[src/rtl/mem_access_unit_pkg.sv]
// Shared types and defaults for the byte/word memory access unit.
// The pair address always points at the odd (high) byte of a 16-bit pair.
package mem_access_unit_pkg;

   localparam int ADDR_W_DEFAULT = 14;
   localparam int DATA_W_DEFAULT = 16;

   typedef enum logic [1:0] {
      ST_IDLE,
      ST_RD,
      ST_WR,
      ST_RESP
   } state_t;

   typedef logic [31:0] addr_wide_t;

   // Forcing bit 0 high can never carry, so the pair address cannot wrap.
   function automatic addr_wide_t pair_addr(input addr_wide_t addr);
      return addr | addr_wide_t'(1);
   endfunction

endpackage

[src/rtl/mem_access_unit_if.sv]
// Core request/response handshake plus the 16-bit pair memory port.
// The slave modport is the unit; the master modport is the core and memory side.
interface mem_access_unit_if
   import mem_access_unit_pkg::*;
#(
   parameter int ADDR_W = ADDR_W_DEFAULT,
   parameter int DATA_W = DATA_W_DEFAULT
);
   logic              req_valid;
   logic              req_ready;
   logic              req_we;
   logic              req_byte;
   logic [ADDR_W-1:0] req_addr;
   logic [DATA_W-1:0] req_wdata;
   logic              resp_valid;
   logic              resp_ready;
   logic [DATA_W-1:0] resp_rdata;
   logic              resp_err;
   logic [ADDR_W-1:0] mem_addr;
   logic [DATA_W-1:0] mem_wdata;
   logic              mem_we;
   logic [DATA_W-1:0] mem_rdata;

   modport slave (
      input  req_valid, req_we, req_byte, req_addr, req_wdata, resp_ready, mem_rdata,
      output req_ready, resp_valid, resp_rdata, resp_err, mem_addr, mem_wdata, mem_we
   );

   modport master (
      output req_valid, req_we, req_byte, req_addr, req_wdata, resp_ready, mem_rdata,
      input  req_ready, resp_valid, resp_rdata, resp_err, mem_addr, mem_wdata, mem_we
   );
endinterface

[src/rtl/mem_access_unit.sv]
// Byte/word load-store unit over a 16-bit pair memory; byte stores are done
// as read-modify-write of the pair, misaligned word accesses error out.
module mem_access_unit
   import mem_access_unit_pkg::*;
#(
   parameter int ADDR_W = ADDR_W_DEFAULT,
   parameter int DATA_W = DATA_W_DEFAULT
) (
   input  logic             clk,
   input  logic             rst,
   mem_access_unit_if.slave bus
);

   state_t            state_reg;
   logic              addr_lsb_reg;
   logic [7:0]        wbyte_reg;
   logic              we_reg;
   logic              byte_reg;
   logic              req_ready_reg;
   logic              resp_valid_reg;
   logic              resp_err_reg;
   logic [DATA_W-1:0] resp_rdata_reg;
   logic [ADDR_W-1:0] mem_addr_reg;
   logic [DATA_W-1:0] mem_wdata_reg;
   logic              mem_we_reg;

   logic [ADDR_W-1:0] pair_next;
   logic              accept;
   logic              misaligned;
   logic [7:0]        rd_byte;
   logic [DATA_W-1:0] load_data;
   logic [DATA_W-1:0] merge_data;

   always_comb begin
      pair_next  = ADDR_W'(pair_addr(addr_wide_t'(bus.req_addr)));
      accept     = bus.req_valid && req_ready_reg;
      misaligned = !bus.req_byte && !bus.req_addr[0];
      rd_byte    = addr_lsb_reg ? bus.mem_rdata[DATA_W-1:8] : bus.mem_rdata[7:0];
      load_data  = byte_reg ? DATA_W'(rd_byte) : bus.mem_rdata;
      // Odd address owns the high byte of the pair, even address the low byte.
      merge_data = addr_lsb_reg ? {wbyte_reg, bus.mem_rdata[7:0]}
                                : {bus.mem_rdata[DATA_W-1:8], wbyte_reg};
   end

   always_ff @(posedge clk) begin
      if (rst) begin
         state_reg      <= ST_IDLE;
         addr_lsb_reg   <= 1'b0;
         wbyte_reg      <= '0;
         we_reg         <= 1'b0;
         byte_reg       <= 1'b0;
         req_ready_reg  <= 1'b0;
         resp_valid_reg <= 1'b0;
         resp_err_reg   <= 1'b0;
         resp_rdata_reg <= '0;
         mem_addr_reg   <= '0;
         mem_wdata_reg  <= '0;
         mem_we_reg     <= 1'b0;
      end else begin
         case (state_reg)
            ST_IDLE: begin
               req_ready_reg <= 1'b1;
               if (accept) begin
                  req_ready_reg <= 1'b0;
                  addr_lsb_reg  <= bus.req_addr[0];
                  wbyte_reg     <= bus.req_wdata[7:0];
                  we_reg        <= bus.req_we;
                  byte_reg      <= bus.req_byte;
                  if (misaligned) begin
                     state_reg      <= ST_RESP;
                     resp_valid_reg <= 1'b1;
                     resp_err_reg   <= 1'b1;
                     resp_rdata_reg <= '0;
                  end else if (bus.req_we && !bus.req_byte) begin
                     state_reg     <= ST_WR;
                     mem_addr_reg  <= pair_next;
                     mem_wdata_reg <= bus.req_wdata;
                     mem_we_reg    <= 1'b1;
                  end else begin
                     state_reg     <= ST_RD;
                     mem_addr_reg  <= pair_next;
                     mem_wdata_reg <= '0;
                     mem_we_reg    <= 1'b0;
                  end
               end
            end
            ST_RD: begin
               // Only byte stores reach RD with we set; they continue to the write.
               if (we_reg) begin
                  state_reg     <= ST_WR;
                  mem_wdata_reg <= merge_data;
                  mem_we_reg    <= 1'b1;
               end else begin
                  state_reg      <= ST_RESP;
                  mem_addr_reg   <= '0;
                  resp_valid_reg <= 1'b1;
                  resp_err_reg   <= 1'b0;
                  resp_rdata_reg <= load_data;
               end
            end
            ST_WR: begin
               state_reg      <= ST_RESP;
               mem_addr_reg   <= '0;
               mem_wdata_reg  <= '0;
               mem_we_reg     <= 1'b0;
               resp_valid_reg <= 1'b1;
               resp_err_reg   <= 1'b0;
               resp_rdata_reg <= '0;
            end
            ST_RESP: begin
               if (bus.resp_ready) begin
                  state_reg      <= ST_IDLE;
                  resp_valid_reg <= 1'b0;
                  resp_err_reg   <= 1'b0;
                  resp_rdata_reg <= '0;
                  req_ready_reg  <= 1'b1;
               end
            end
            default: begin
               state_reg <= ST_IDLE;
            end
         endcase
      end
   end

   assign bus.req_ready  = req_ready_reg;
   assign bus.resp_valid = resp_valid_reg;
   assign bus.resp_err   = resp_err_reg;
   assign bus.resp_rdata = resp_rdata_reg;
   assign bus.mem_addr   = mem_addr_reg;
   assign bus.mem_wdata  = mem_wdata_reg;
   assign bus.mem_we     = mem_we_reg;

endmodule

[src/flat_wrapper.sv]
// flat-port wrapper written by rule: the top's interface ports become plain ports
module mem_access_unit_flat import mem_access_unit_pkg::*;
#(
   parameter int ADDR_W = ADDR_W_DEFAULT,
   parameter int DATA_W = DATA_W_DEFAULT
)
  (clk, rst, bus_req_valid, bus_req_we, bus_req_byte, bus_req_addr, bus_req_wdata, bus_resp_ready, bus_mem_rdata, bus_req_ready, bus_resp_valid, bus_resp_rdata, bus_resp_err, bus_mem_addr, bus_mem_wdata, bus_mem_we);
  mem_access_unit_if #(.ADDR_W(ADDR_W), .DATA_W(DATA_W)) bus_i ();
  input  logic clk;
  input  logic rst;
  input wire logic [$bits(bus_i.req_valid)-1:0] bus_req_valid;
  input wire logic [$bits(bus_i.req_we)-1:0] bus_req_we;
  input wire logic [$bits(bus_i.req_byte)-1:0] bus_req_byte;
  input wire logic [$bits(bus_i.req_addr)-1:0] bus_req_addr;
  input wire logic [$bits(bus_i.req_wdata)-1:0] bus_req_wdata;
  input wire logic [$bits(bus_i.resp_ready)-1:0] bus_resp_ready;
  input wire logic [$bits(bus_i.mem_rdata)-1:0] bus_mem_rdata;
  output wire logic [$bits(bus_i.req_ready)-1:0] bus_req_ready;
  output wire logic [$bits(bus_i.resp_valid)-1:0] bus_resp_valid;
  output wire logic [$bits(bus_i.resp_rdata)-1:0] bus_resp_rdata;
  output wire logic [$bits(bus_i.resp_err)-1:0] bus_resp_err;
  output wire logic [$bits(bus_i.mem_addr)-1:0] bus_mem_addr;
  output wire logic [$bits(bus_i.mem_wdata)-1:0] bus_mem_wdata;
  output wire logic [$bits(bus_i.mem_we)-1:0] bus_mem_we;
  assign bus_i.req_valid = bus_req_valid;
  assign bus_i.req_we = bus_req_we;
  assign bus_i.req_byte = bus_req_byte;
  assign bus_i.req_addr = bus_req_addr;
  assign bus_i.req_wdata = bus_req_wdata;
  assign bus_i.resp_ready = bus_resp_ready;
  assign bus_i.mem_rdata = bus_mem_rdata;
  assign bus_req_ready = bus_i.req_ready;
  assign bus_resp_valid = bus_i.resp_valid;
  assign bus_resp_rdata = bus_i.resp_rdata;
  assign bus_resp_err = bus_i.resp_err;
  assign bus_mem_addr = bus_i.mem_addr;
  assign bus_mem_wdata = bus_i.mem_wdata;
  assign bus_mem_we = bus_i.mem_we;
  mem_access_unit #(.ADDR_W(ADDR_W), .DATA_W(DATA_W)) u_core (.clk(clk), .rst(rst), .bus(bus_i));
endmodule
[config.mk]
export PLATFORM = ihp-sg13g2
export DESIGN_NAME = mem_access_unit_flat
export DESIGN_NICKNAME = d
export VERILOG_FILES = /design/src/rtl/mem_access_unit_pkg.sv /design/src/rtl/mem_access_unit_if.sv /design/src/rtl/mem_access_unit.sv /design/src/flat_wrapper.sv
export SDC_FILE = /design/constraint.sdc
export NUM_CORES = 1
export LEC_CHECK = 0
export ABC_AREA = 0
export BUFFER_PORTS_ARGS = -buffer_cell sg13g2_buf_1
export CELL_PAD_IN_SITES_DETAIL_PLACEMENT = 0
export CELL_PAD_IN_SITES_GLOBAL_PLACEMENT = 1
export CORE_MARGIN = 20
export CORE_UTILIZATION = 46
export CTS_CLUSTER_SIZE = 7
export DETAILED_ROUTE_END_ITERATION = 8
export PLACE_DENSITY = 0.9
export SYNTH_ARGS = -nofsm -noshare
export SYNTH_HDL_FRONTEND = slang
export SYNTH_SLANG_ARGS = --single-unit
[constraint.sdc]
create_clock -name clk -period 1.9 [get_ports clk]
set_clock_uncertainty 0.2 [all_clocks]
set_input_delay 0.19 -clock clk [delete_from_list [all_inputs] [get_ports clk]]
set_output_delay 0.19 -clock clk [all_outputs]
set_load 0.05 [all_outputs]
; ---- Word level (Yosys, flattened, before mapping)
; Cells that the tools add are included.
[classes]
n_eq_ne = 9
n_mux = 38
reduce_logical = 14
[op_table]
columns = cell, count
row1 = $mux W16, 10
row2 = $pmux W16 S4, 1
row3 = $pmux W16 S3, 1
row4 = $mux W14, 3
row5 = $pmux W14 S3, 1
row6 = $mux W1, 12
row7 = $reduce_and A4 Y1, 3
row8 = $mux W2, 4
row9 = $mux W8, 1
row10 = $pmux W1 S4, 2
row11 = $pmux W2 S4, 1
row12 = $ne A2 B1 Y1 const B, 3
row13 = $ne A2 B2 Y1 const B, 3
row14 = $reduce_and A2 Y1, 3
row15 = $eq A2 B2 Y1 const B, 2
row16 = $logic_and A1 B1 Y1, 3
row17 = $pmux W1 S3, 1
row18 = $reduce_bool A3 Y1, 1
row19 = $eq A2 B1 Y1 const B, 1
row20 = $logic_not A1 Y1, 2
row21 = $logic_not A2 Y1, 1
row22 = $pmux W1 S2, 1
row23 = $reduce_bool A2 Y1, 1
[word_totals]
output_inout_bits = 50
regBits = 63

; ---- Depth between registers and ports, before layout
; Gate-level depths: netlist of the first run.
[depth]
word_depth = 6
ltp_mapped = 8

; ---- Worst setup path after synthesis of the first run
; No wires, ideal clock.
[synth_timing]
path_kind = register to register
start = register u_core.req_ready_reg, in the netlist u_core.bus.req_ready
end = register u_core.mem_addr_reg[10], in the netlist u_core.bus.mem_addr[10]
path_buffers = 2
setup_slack_ns = 0.527
arrival_time_ns = 1.055
period_less_slack_ns = 1.373
path_stages_with_launch = 7
cell_sequence = dfrbpq_1 -> nand2_1 -> o21ai_1 -> buf_2 -> nand2_2 -> buf_4 -> mux2_1
[synth_via]
elab_chain_cells = 3
[synth_lines]
columns = element, line
row1 = "start, declared", mem_access_unit.sv:19  ; logic req_ready_reg;
row2 = "start signal, assigned", mem_access_unit.sv:52  ; req_ready_reg <= 1'b0;
row3 = "start signal, assigned", mem_access_unit.sv:62  ; req_ready_reg <= 1'b1;
row4 = "start signal, assigned", mem_access_unit.sv:64  ; req_ready_reg <= 1'b0;
row5 = $logic_and A1 B1 Y1, mem_access_unit.sv:36  ; accept = bus.req_valid && req_ready_reg;
row6 = $ne A2 B1 Y1 (no source line), n/a
row7 = $reduce_and A4 Y1 (no source line), n/a
row8 = "end signal, assigned", mem_access_unit.sv:76  ; mem_addr_reg <= pair_next;
row9 = "end signal, assigned", mem_access_unit.sv:81  ; mem_addr_reg <= pair_next;
row10 = "end, declared", mem_access_unit.sv:23  ; logic [ADDR_W-1:0] mem_addr_reg;
; No other way between the ends.
; A chain may end at the register's enable or synchronous reset.

; ---- Worst setup path in the final report of the first run
[layout_timing]
start = input bus_req_byte
end = register u_core.resp_rdata_reg[11], in the netlist u_core.bus.resp_rdata[11]
[layout_via]
elab_chain_cells = 4
[layout_lines]
columns = element, line
row1 = "start, declared", flat_wrapper.sv:13  ; input wire logic [$bits(bus_i.req_byte)-1:0] bus_req_byte;
row2 = $logic_not A1 Y1, mem_access_unit.sv:37  ; misaligned = !bus.req_byte && !bus.req_addr[0];
row3 = $logic_and A1 B1 Y1, mem_access_unit.sv:37
row4 = $ne A2 B1 Y1 (no source line), n/a
row5 = $reduce_and A4 Y1 (no source line), n/a
row6 = "end signal, assigned", mem_access_unit.sv:98  ; resp_rdata_reg <= load_data;
row7 = "end, declared", mem_access_unit.sv:22  ; logic [DATA_W-1:0] resp_rdata_reg;
; No other way between the ends.

==> results of run 1 <==
routing by layer:
metal	vias to the layer above	global-route usage	share of wire
Metal1	1860	-	-
Metal2	1523	0.203	0.52
Metal3	60	0.133	0.45
Metal4	0	0.00160	0.024
Metal5	-	0	0
cell usage after synthesis, types with 10 or more instances:
library cell	n
nor2b_1	15
and2_1	15
buf_1	18
nand4_1	16
nand2b_1	36
inv_1	19
a21oi_1	50
nor4_2	10
nor3_1	27
mux2_1	20
nor3_2	11
dfrbpq_1	63
nand2_1	43
o21ai_1	22
worst max-delay path: stages:
cell	delay [ns]
dlygate4sd3_1	0.36
buf_1	0.13
or2_1	0.15
o21ai_1	0.15
buf_1	0.18
nand4_1	0.15
o21ai_1	0.06
dlygate4sd3_1	0.38
cells by family after synthesis:
logic type	after synthesis	synth area share
flip-flops	63	0.469
other	1	0.00110
buffers and inverters	52	0.0706
XOR/XNOR	1	0.00221
AO/OA/AOI/OAI	77	0.109
multiplexers	20	0.0552
AND/OR/NAND/NOR	194	0.293
layout make-up:
cell class	count	area (µm²)	share of cell area
Clock inverter	1	5.44	0.000614
Timing Repair Buffer	190	1790	0.203
Multi-Input combinational cell	292	3020	0.341
Clock buffer	17	392	0.0442
Tie cell	63	457	0.0516
Sequential cell	63	3090	0.348
Inverter	19	103	0.0117
final timing paths:
check                     startpoint                        end  slack, ns  depth (start not counted)
max reg2reg      u_core.state_reg[0]  u_core.bus.resp_rdata[11]       0.25                          5
max                     bus_req_byte  u_core.bus.resp_rdata[11]       0.16                          8
min reg2reg  u_core.bus.mem_wdata[6]    u_core.bus.mem_wdata[6]       0.08                          2
min                 bus_req_wdata[9]    u_core.bus.mem_wdata[9]       0.01                          5
power by group through the flow:
| stage | combinational (mW) | clock, mW | sequential [mW] |
|---|---|---|---|
| 3_3_place_gp | 1.07 | 0 | 2.12 |
| 3_5_place_dp | 1.08 | 0 | 2.13 |
| 4_1_cts | 1.14 | 1.03 | 2.11 |
| 2_1_floorplan | 0.602 | 0 | 2.38 |
| 6_report | 1.14 | 1.01 | 2.11 |
| 5_1_grt | 1.24 | 1.09 | 2.13 |
==> impl_metrics.json, run 1 <==
{
  "status": "finished with violations",
  "violations": "max-fanout violations",
  "tap_cells": 0,
  "grt_max_degree": 17,
  "layout_setup_ws_ns": 0.155,
  "wl_per_cell_um": 23.4,
  "nets": 698,
  "cts_setup_buffers": 0,
  "track_usage": 0.0825,
  "drtAntennaViolNets": 0,
  "drc": 0,
  "period_share": 0.918,
  "max_freq_mhz": 573,
  "seq_power_share": 0.495,
  "final_common_cell": "buf_1",
  "cap_violations": 0,
  "worst_slew_pin_slew_ns": 0.340,
  "finalNonFillerCells": 645,
  "layout_common_cells": "buf_1, dfrbpq_1, tiehi",
  "fin_crit_ns": 1.74,
  "antennaDiodeCount": 0,
  "dpl.cell_count": 583,
  "power-per-cell-area_nw_per_um2": 481,
  "dieArea_um2": 25500,
  "setup-violations-final": 0,
  "gp_congestion": 0.563,
  "worst_setup_path_end_kind": "flop",
  "synth_top_area_cell": "dfrbpq_1",
  "vdd_ir_drop_max_v": 0.0115,
  "rsz0062_at_grt": "no",
  "cts_buffers": 17,
  "via_count": 3443,
  "p_sw_frac": 0.275,
  "design_area_um2": 8860,
  "avgViaCountPerCell": 5.34,
  "start_kind": "input port",
  "syn-mean-instance-area_um2": 16.1,
  "n_fill_cell": 691,
  "syn-instance-count": 408,
  "switching_power_mw": 1.17,
  "finalHoldWorstSlack_ns": 0.0111,
  "drv_fanout": 1,
  "first_pass_iters": 4,
  "cts_resized": 0,
  "cts_root_buffer": "buf_4",
  "crit_type": "in2reg",
  "hold_buffers": 44,
  "start_util": 0.487,
  "cts_tree": "done",
  "cts_max_path_buffers": 2,
  "cts_sinks": 63,
  "cp_max_fo": 8,
  "hold_path_class": "in2reg",
  "ys_ff_latch": 63,
  "finalWirelength_um": 15100,
  "synth_seq_area_share": 0.469,
  "rows": 30,
  "worstPathArrival_ns": 1.76,
  "place.port_buffers": 101,
  "grt_pass1_vias": 3751,
  "grt_pass1_wl_um": 23900,
  "pre_cts_slack_ns": 0.371,
  "pwr-share-clk": 0.237,
  "fin_setup_tns_ns": 0,
  "synthToLayoutAreaGrowth_pct": 34.7,
  "relSlewSlack": 0.864,
  "synth_cell_type_count": 28,
  "grt-ovfl-total": 0,
  "cts_max_level": 4,
  "drt_iter0_drc": 172,
  "dpl.hpwl_um": 12000,
  "power_mw": 4.26,
  "yosysWarnings": 1,
  "ys.flop_type": "dfrbpq_1",
  "final_util": 0.656,
  "die_h_um": 160,
  "cts.clk_slew.worst_paths_ns": 0.03,
  "ios": 102,
  "p_comb_frac": 0.268,
  "yosysTopAreaCellShare": 0.469,
  "antenna_found_initial": 0,
  "synth_area_um2": 6580,
  "p_int_mw": 3.09,
  "die_w_um": 160,
  "metal3_length_um": 6800,
  "drv_slew": 0,
  "coreArea_um2": 13500,
  "hold_viol_final": 0,
  "metal2Wirelength_um": 7910,
  "insertion_delay_ns": 0.33,
  "drive_above_1_share": 0.0651,
  "synth_area_leaders": "dfrbpq_1, a21oi_1, mux2_1",
  "p_leak_nw": 340,
  "wl_metal4_um": 369,
  "place_area_um2": 7740,
  "required_ns": 1.91
}
(Power assumes the default switching activity.)
==> run 2: changes to the inputs <==
--- a/config.mk
+++ b/config.mk
@@ -6,14 +6,14 @@
 export NUM_CORES = 1
 export LEC_CHECK = 0
 export ABC_AREA = 0
-export BUFFER_PORTS_ARGS = -buffer_cell sg13g2_buf_1
 export CELL_PAD_IN_SITES_DETAIL_PLACEMENT = 0
 export CELL_PAD_IN_SITES_GLOBAL_PLACEMENT = 1
 export CORE_MARGIN = 20
-export CORE_UTILIZATION = 46
+export CORE_UTILIZATION = 50
 export CTS_CLUSTER_SIZE = 7
 export DETAILED_ROUTE_END_ITERATION = 8
-export PLACE_DENSITY = 0.9
+export DONT_BUFFER_PORTS = 1
+export PLACE_DENSITY = 0.85
 export SYNTH_ARGS = -nofsm -noshare
 export SYNTH_HDL_FRONTEND = slang
 export SYNTH_SLANG_ARGS = --single-unit
==> run 2 against run 1 <==
The run ends with negative hold slack, max-fanout violations unresolved. Critical path depth is 1 lower. Maximum frequency is 4.2% lower. Worst hold slack worse by 0.021 ns. Sequential cell count stayed put. Clock power hardly changed. Global-route usage is 1.1 points higher. Die area is 6.0% lower. Power is 2.1% higher. Sequential power is 13% higher. Sequential share of layout area is 0.11 points lower. Non-clock buffer count is 55 lower.
==> impl_metrics.json, run 2 (synthesis gave the netlist of run 1 again) <==
{
  "cap_violations": 0,
  "p_leak_nw": 288,
  "cts_max_path_buffers": 2,
  "drv_slew": 0,
  "relSlewSlack": 0.891,
  "p_comb_frac": 0.213,
  "violations": "negative hold slack, max-fanout violations",
  "r2r_cells": 7,
  "path_common_cell": "buf_1",
  "cts_tree": "done",
  "via_count": 3355,
  "wl_per_cell_um": 27.6,
  "multi_input_area_um2": 3030,
  "finalWirelength_um": 16300,
  "cts_sinks": 63,
  "antenna_found_initial": 0,
  "reg2reg_slack_ns": 0.08,
  "seq_power_share": 0.550,
  "avgViaCountPerCell": 5.69,
  "cts_buffers": 17,
  "switching_power_mw": 1.18,
  "final_util": 0.710,
  "worst_hold_path.endpoint": "u_core.bus.mem_wdata[1]",
  "die_w_um": 155,
  "cp_max_fo": 8,
  "setup-violations-final": 0,
  "drive_above_1_share": 0.0915,
  "vdd_ir_drop_max_v": 0.0108,
  "period_share": 0.958,
  "status": "finished with violations",
  "pwr-share-clk": 0.237,
  "grt_pass1_vias": 3489,
  "start_kind": "flop",
  "dpl.hpwl_um": 11000,
  "track_usage": 0.0931,
  "worstPathArrival_ns": 1.84,
  "dieArea_um2": 23900,
  "nets": 643,
  "coreArea_um2": 12500,
  "first_pass_iters": 4,
  "crit_chain": "buf_1 -> or2_1 -> a21oi_2 -> buf_1 -> nor4_2 -> nor3_1 -> dlygate4sd3_1",
  "final_common_cell": "dlygate4sd3_1",
  "r2r-end": "u_core.bus.mem_wdata[10]",
  "finalHoldWorstSlack_ns": -0.0103,
  "fin_crit_ns": 1.82,
  "place.port_buffers": 0,
  "hold_path_class": "in2reg",
  "rows": 29,
  "grt_pass1_wl_um": 24500,
  "holdPathStages": 4,
  "gp_congestion": 0.545,
  "p_sw_frac": 0.272,
  "synthToLayoutAreaGrowth_pct": 35.1,
  "crit_type": "reg2reg",
  "antennaDiodeCount": 0,
  "critPathSlowestCell": "dlygate4sd3_1",
  "worst_setup_path_end_kind": "flop",
  "drtAntennaViolNets": 0,
  "layout_common_cells": "dlygate4sd3_1, dfrbpq_1, tiehi",
  "drc": 0,
  "n_fill_cell": 593,
  "p_int_mw": 3.17,
  "seqCellArea_um2": 3090,
  "r2r-start": "u_core.state_reg[0]",
  "grt_max_degree": 46,
  "max_freq_mhz": 549,
  "tap_cells": 0,
  "worst_slew_pin_slew_ns": 0.275,
  "cts_root_buffer": "buf_4",
  "rsz0062_at_grt": "no",
  "power-per-cell-area_nw_per_um2": 489,
  "cts_max_level": 4,
  "insertion_delay_ns": 0.34,
  "drt_iter0_drc": 195,
  "fin_setup_tns_ns": 0,
  "start_util": 0.525,
  "grt-ovfl-total": 0,
  "worstHoldStart": "bus_req_wdata[1]",
  "hold_viol_final": 1,
  "die_h_um": 155,
  "drv_fanout": 1,
  "ios": 102,
  "cts.clk_slew.worst_paths_ns": 0.03,
  "slowest_delay_ns": 0.38,
  "required_ns": 1.92
}
-- run 2: changes by cell type in the layout (fill, tap and decap cells not counted), sizes merged --
cell         delta
buf           -101
dlygate4sd3    +46
-- run 2: critical path, delay by kind of cell, from the launching register on --
kind,cells,cell delay (ns)
flops,1,0.21
simple gates,3,0.36
buf+inv,3,0.78
compound gates,1,0.14
-- run 2: stage by stage --
stage               setup slack (ns)  area [µm²]  power, mW  std cells
finish                        0.0795        8890       4.35        590
global route                 0.00749        8890       4.52        590
CTS                          0.00783        8790       4.32        580
detailed placement             0.347        6920       3.09        472
global placement               0.399        6920       3.07        472
floorplan                      0.527        7030       2.98        470
-- run 2: layout make-up --
class,count,area share
inverters,19,0.0116
flip-flops and latches,63,0.347
repair buffers,135,0.204
clock inverters,1,0.000612
tie cells,63,0.0514
multi-input cells,292,0.341
clock buffers,17,0.0441
-- run 2: routing by layer --
| metal | vias to the layer above | track usage | routed length, µm |
|---|---|---|---|
| Metal1 | 1755 | - | - |
| Metal3 | 64 | 0.144 | 7220 |
| Metal2 | 1534 | 0.240 | 8740 |
| Metal4 | 2 | 0 | 336 |
| Metal5 | - | 0 | 7 |
-- run 2: power by group through the flow --
stage	Clock [mW]	Combinational (mW)	Sequential (mW)
2_1_floorplan	0	0.602	2.38
3_3_place_gp	0	0.657	2.41
3_5_place_dp	0	0.673	2.42
4_1_cts	1.04	0.876	2.40
5_1_grt	1.11	1.00	2.41
6_report	1.03	0.928	2.39
-- run 2: what timing repair did --
item,4_1_cts,5_1_grt
setup endpoints to repair,0,34
endpoints found under the hold margin,63,0
resized for setup,0,12
hold buffers,90,0
setup buffers,0,7
-- run 2: worst max-delay path by stage --
stage,start,depth (start not counted),end,slack (ns)
6_report,u_core.state_reg[0],7,u_core.bus.mem_wdata[10],0.08
5_1_grt,u_core.state_reg[0],7,u_core.bus.mem_addr[12],0.007
4_1_cts,u_core.bus.req_ready,7,u_core.bus.mem_wdata[10],0.008
3_5_place_dp,u_core.state_reg[1],7,u_core.bus.resp_rdata[11],0.35
3_3_place_gp,u_core.bus.req_ready,6,u_core.bus.mem_wdata[0],0.40
2_1_floorplan,u_core.bus.req_ready,6,u_core.bus.mem_addr[10],0.53
==> run 3: changes to the inputs <==
--- a/config.mk
+++ b/config.mk
@@ -6,14 +6,15 @@
 export NUM_CORES = 1
 export LEC_CHECK = 0
 export ABC_AREA = 0
-export CELL_PAD_IN_SITES_DETAIL_PLACEMENT = 0
-export CELL_PAD_IN_SITES_GLOBAL_PLACEMENT = 1
+export CELL_PAD_IN_SITES_DETAIL_PLACEMENT = 1
+export CELL_PAD_IN_SITES_GLOBAL_PLACEMENT = 2
 export CORE_MARGIN = 20
-export CORE_UTILIZATION = 50
+export CORE_UTILIZATION = 43
 export CTS_CLUSTER_SIZE = 7
 export DETAILED_ROUTE_END_ITERATION = 8
 export DONT_BUFFER_PORTS = 1
-export PLACE_DENSITY = 0.85
+export PLACE_DENSITY = 0.89
+export RECOVER_POWER = 50
 export SYNTH_ARGS = -nofsm -noshare
 export SYNTH_HDL_FRONTEND = slang
 export SYNTH_SLANG_ARGS = --single-unit
==> run 3 against run 2 <==
The run ends with max-fanout violations unresolved. Via count is 0.45% lower. First-iteration DRC count is 8.2% higher. Cell count is 1.5% lower. Critical endpoint is now u_core.bus.mem_wdata[15]. Wire length is 7.9% higher. Setup slack better by 0.055 ns.
==> impl_metrics.json, run 3 (synthesis gave the netlist of run 1 again) <==
{
  "drc": 0,
  "vdd_ir_drop_max_v": 0.0152,
  "start_kind": "flop",
  "pwr-share-clk": 0.240,
  "start_util": 0.441,
  "seq_power_share": 0.558,
  "final_util": 0.580,
  "grt_pass1_vias": 3558,
  "drv_fanout": 1,
  "final_common_cell": "dlygate4sd3_1",
  "first_pass_iters": 4,
  "grt_max_degree": 50,
  "reg2reg_slack_ns": 0.13,
  "p_comb_frac": 0.202,
  "drv_slew": 0,
  "grt-ovfl-total": 0,
  "nets": 634,
  "die_w_um": 164,
  "worstPathArrival_ns": 1.78,
  "relSlewSlack": 0.874,
  "wl_per_cell_um": 30.3,
  "fin_setup_tns_ns": 0,
  "metal3_length_um": 7520,
  "switching_power_mw": 1.20,
  "cts_buffers": 17,
  "antenna_found_initial": 0,
  "via_count": 3340,
  "worst_setup_path_end_kind": "flop",
  "dieArea_um2": 26800,
  "wl_metal4_um": 269,
  "tap_cells": 0,
  "drt_iter0_drc": 211,
  "gp_congestion": 0.510,
  "power_mw": 4.29,
  "required_ns": 1.91,
  "antennaDiodeCount": 0,
  "grt_pass1_wl_um": 26300,
  "crit_type": "reg2reg",
  "ios": 102,
  "cts.clk_slew.worst_paths_ns": 0.03,
  "p_sw_frac": 0.280,
  "period_share": 0.929,
  "coreArea_um2": 14900,
  "status": "finished with violations",
  "cp_max_fo": 8,
  "avgViaCountPerCell": 5.75,
  "dpl.hpwl_um": 12000,
  "seqCellArea_um2": 3090,
  "hold_path_class": "in2reg",
  "multi_input_area_um2": 3020,
  "die_h_um": 164,
  "finalWirelength_um": 17600,
  "synthToLayoutAreaGrowth_pct": 31.7,
  "max_freq_mhz": 566,
  "cap_violations": 0,
  "setup-violations-final": 0,
  "place.port_buffers": 0,
  "fin_crit_ns": 1.77,
  "n_fill_cell": 1004,
  "track_usage": 0.0898,
  "metal2Wirelength_um": 9810,
  "cts_root_buffer": "buf_4",
  "drive_above_1_share": 0.0809,
  "hold_viol_final": 0,
  "finalHoldWorstSlack_ns": 0.0161,
  "cts_tree": "done",
  "insertion_delay_ns": 0.33,
  "drtAntennaViolNets": 0,
  "rsz0062_at_grt": "no",
  "violations": "max-fanout violations",
  "top_layer": "Metal4",
  "layout_common_cells": "dlygate4sd3_1, dfrbpq_1, tiehi",
  "power-per-cell-area_nw_per_um2": 495,
  "rows": 32,
  "p_leak_nw": 387,
  "p_int_mw": 3.09,
  "cts_max_level": 4,
  "cts_sinks": 63,
  "cts_max_path_buffers": 2,
  "worst_slew_pin_slew_ns": 0.316
}
==> run 3: cell types whose count changed in the layout (fill, tap and decap cells not counted), sizes merged <==
cell | before | now
dlygate4sd3 | 90 | 74
buf | 62 | 69
==> run 3: cell type report <==
cell class	count	area share
Clock buffer	17	0.0452
Clock inverter	1	0.000628
Tie cell	63	0.0528
Sequential cell	63	0.356
Timing Repair Buffer	126	0.184
Inverter	19	0.0119
Multi-Input combinational cell	292	0.349
==> run 3: final timing paths <==
kind	startpoint	endpoint	depth (start not counted)
setup / recovery	u_core.state_reg[0]	u_core.bus.mem_wdata[15]	6
hold / removal	bus_mem_rdata[4]	u_core.bus.mem_wdata[4]	4
setup reg to reg	u_core.state_reg[0]	u_core.bus.mem_wdata[15]	6
hold reg to reg	u_core.bus.mem_wdata[3]	u_core.bus.mem_wdata[3]	2
==> run 3: layer usage <==
| layer | up-vias | global-route usage |
|---|---|---|
| Metal1 | 1736 | - |
| Metal2 | 1553 | 0.236 |
| Metal4 | 0 | 0 |
| Metal3 | 51 | 0.135 |
| Metal5 | - | 0 |
==> run 3: timing repair <==
action                                  in CTS  in global routing
setup buffers                                0                  7
hold buffers                                73                  1
gates resized for setup                      0                  3
endpoints found under the setup margin       0                 12
hold endpoints to repair                    63                  1
==> run 3: worst max-delay path, cell delays in order, from the launching register on <==
cell           delay (ns)
dfrbpq_1             0.28
xor2_1               0.29
buf_2                0.23
nor3_2               0.07
nor4_2               0.13
nor3_1               0.07
dlygate4sd3_1        0.38
==> run 3: metrics by stage <==
stage / worst slack (ns) / instances / area, µm²
6_report: 0.134 / 581 / 8660
3_5_place_dp: 0.313 / 473 / 6930
2_1_floorplan: 0.527 / 470 / 7030
4_1_cts: 0.0132 / 564 / 8520
5_1_grt: 0.0430 / 581 / 8660
3_3_place_gp: 0.360 / 473 / 6930
==> run 3: power by group through the flow <==
stage          clock (mW)  sequential, mW  combinational, mW
2_1_floorplan           0            2.38              0.602
3_3_place_gp            0            2.42              0.669
3_5_place_dp            0            2.42              0.690
4_1_cts              1.04            2.40              0.825
5_1_grt              1.11            2.42              0.952
6_report             1.03            2.39              0.865
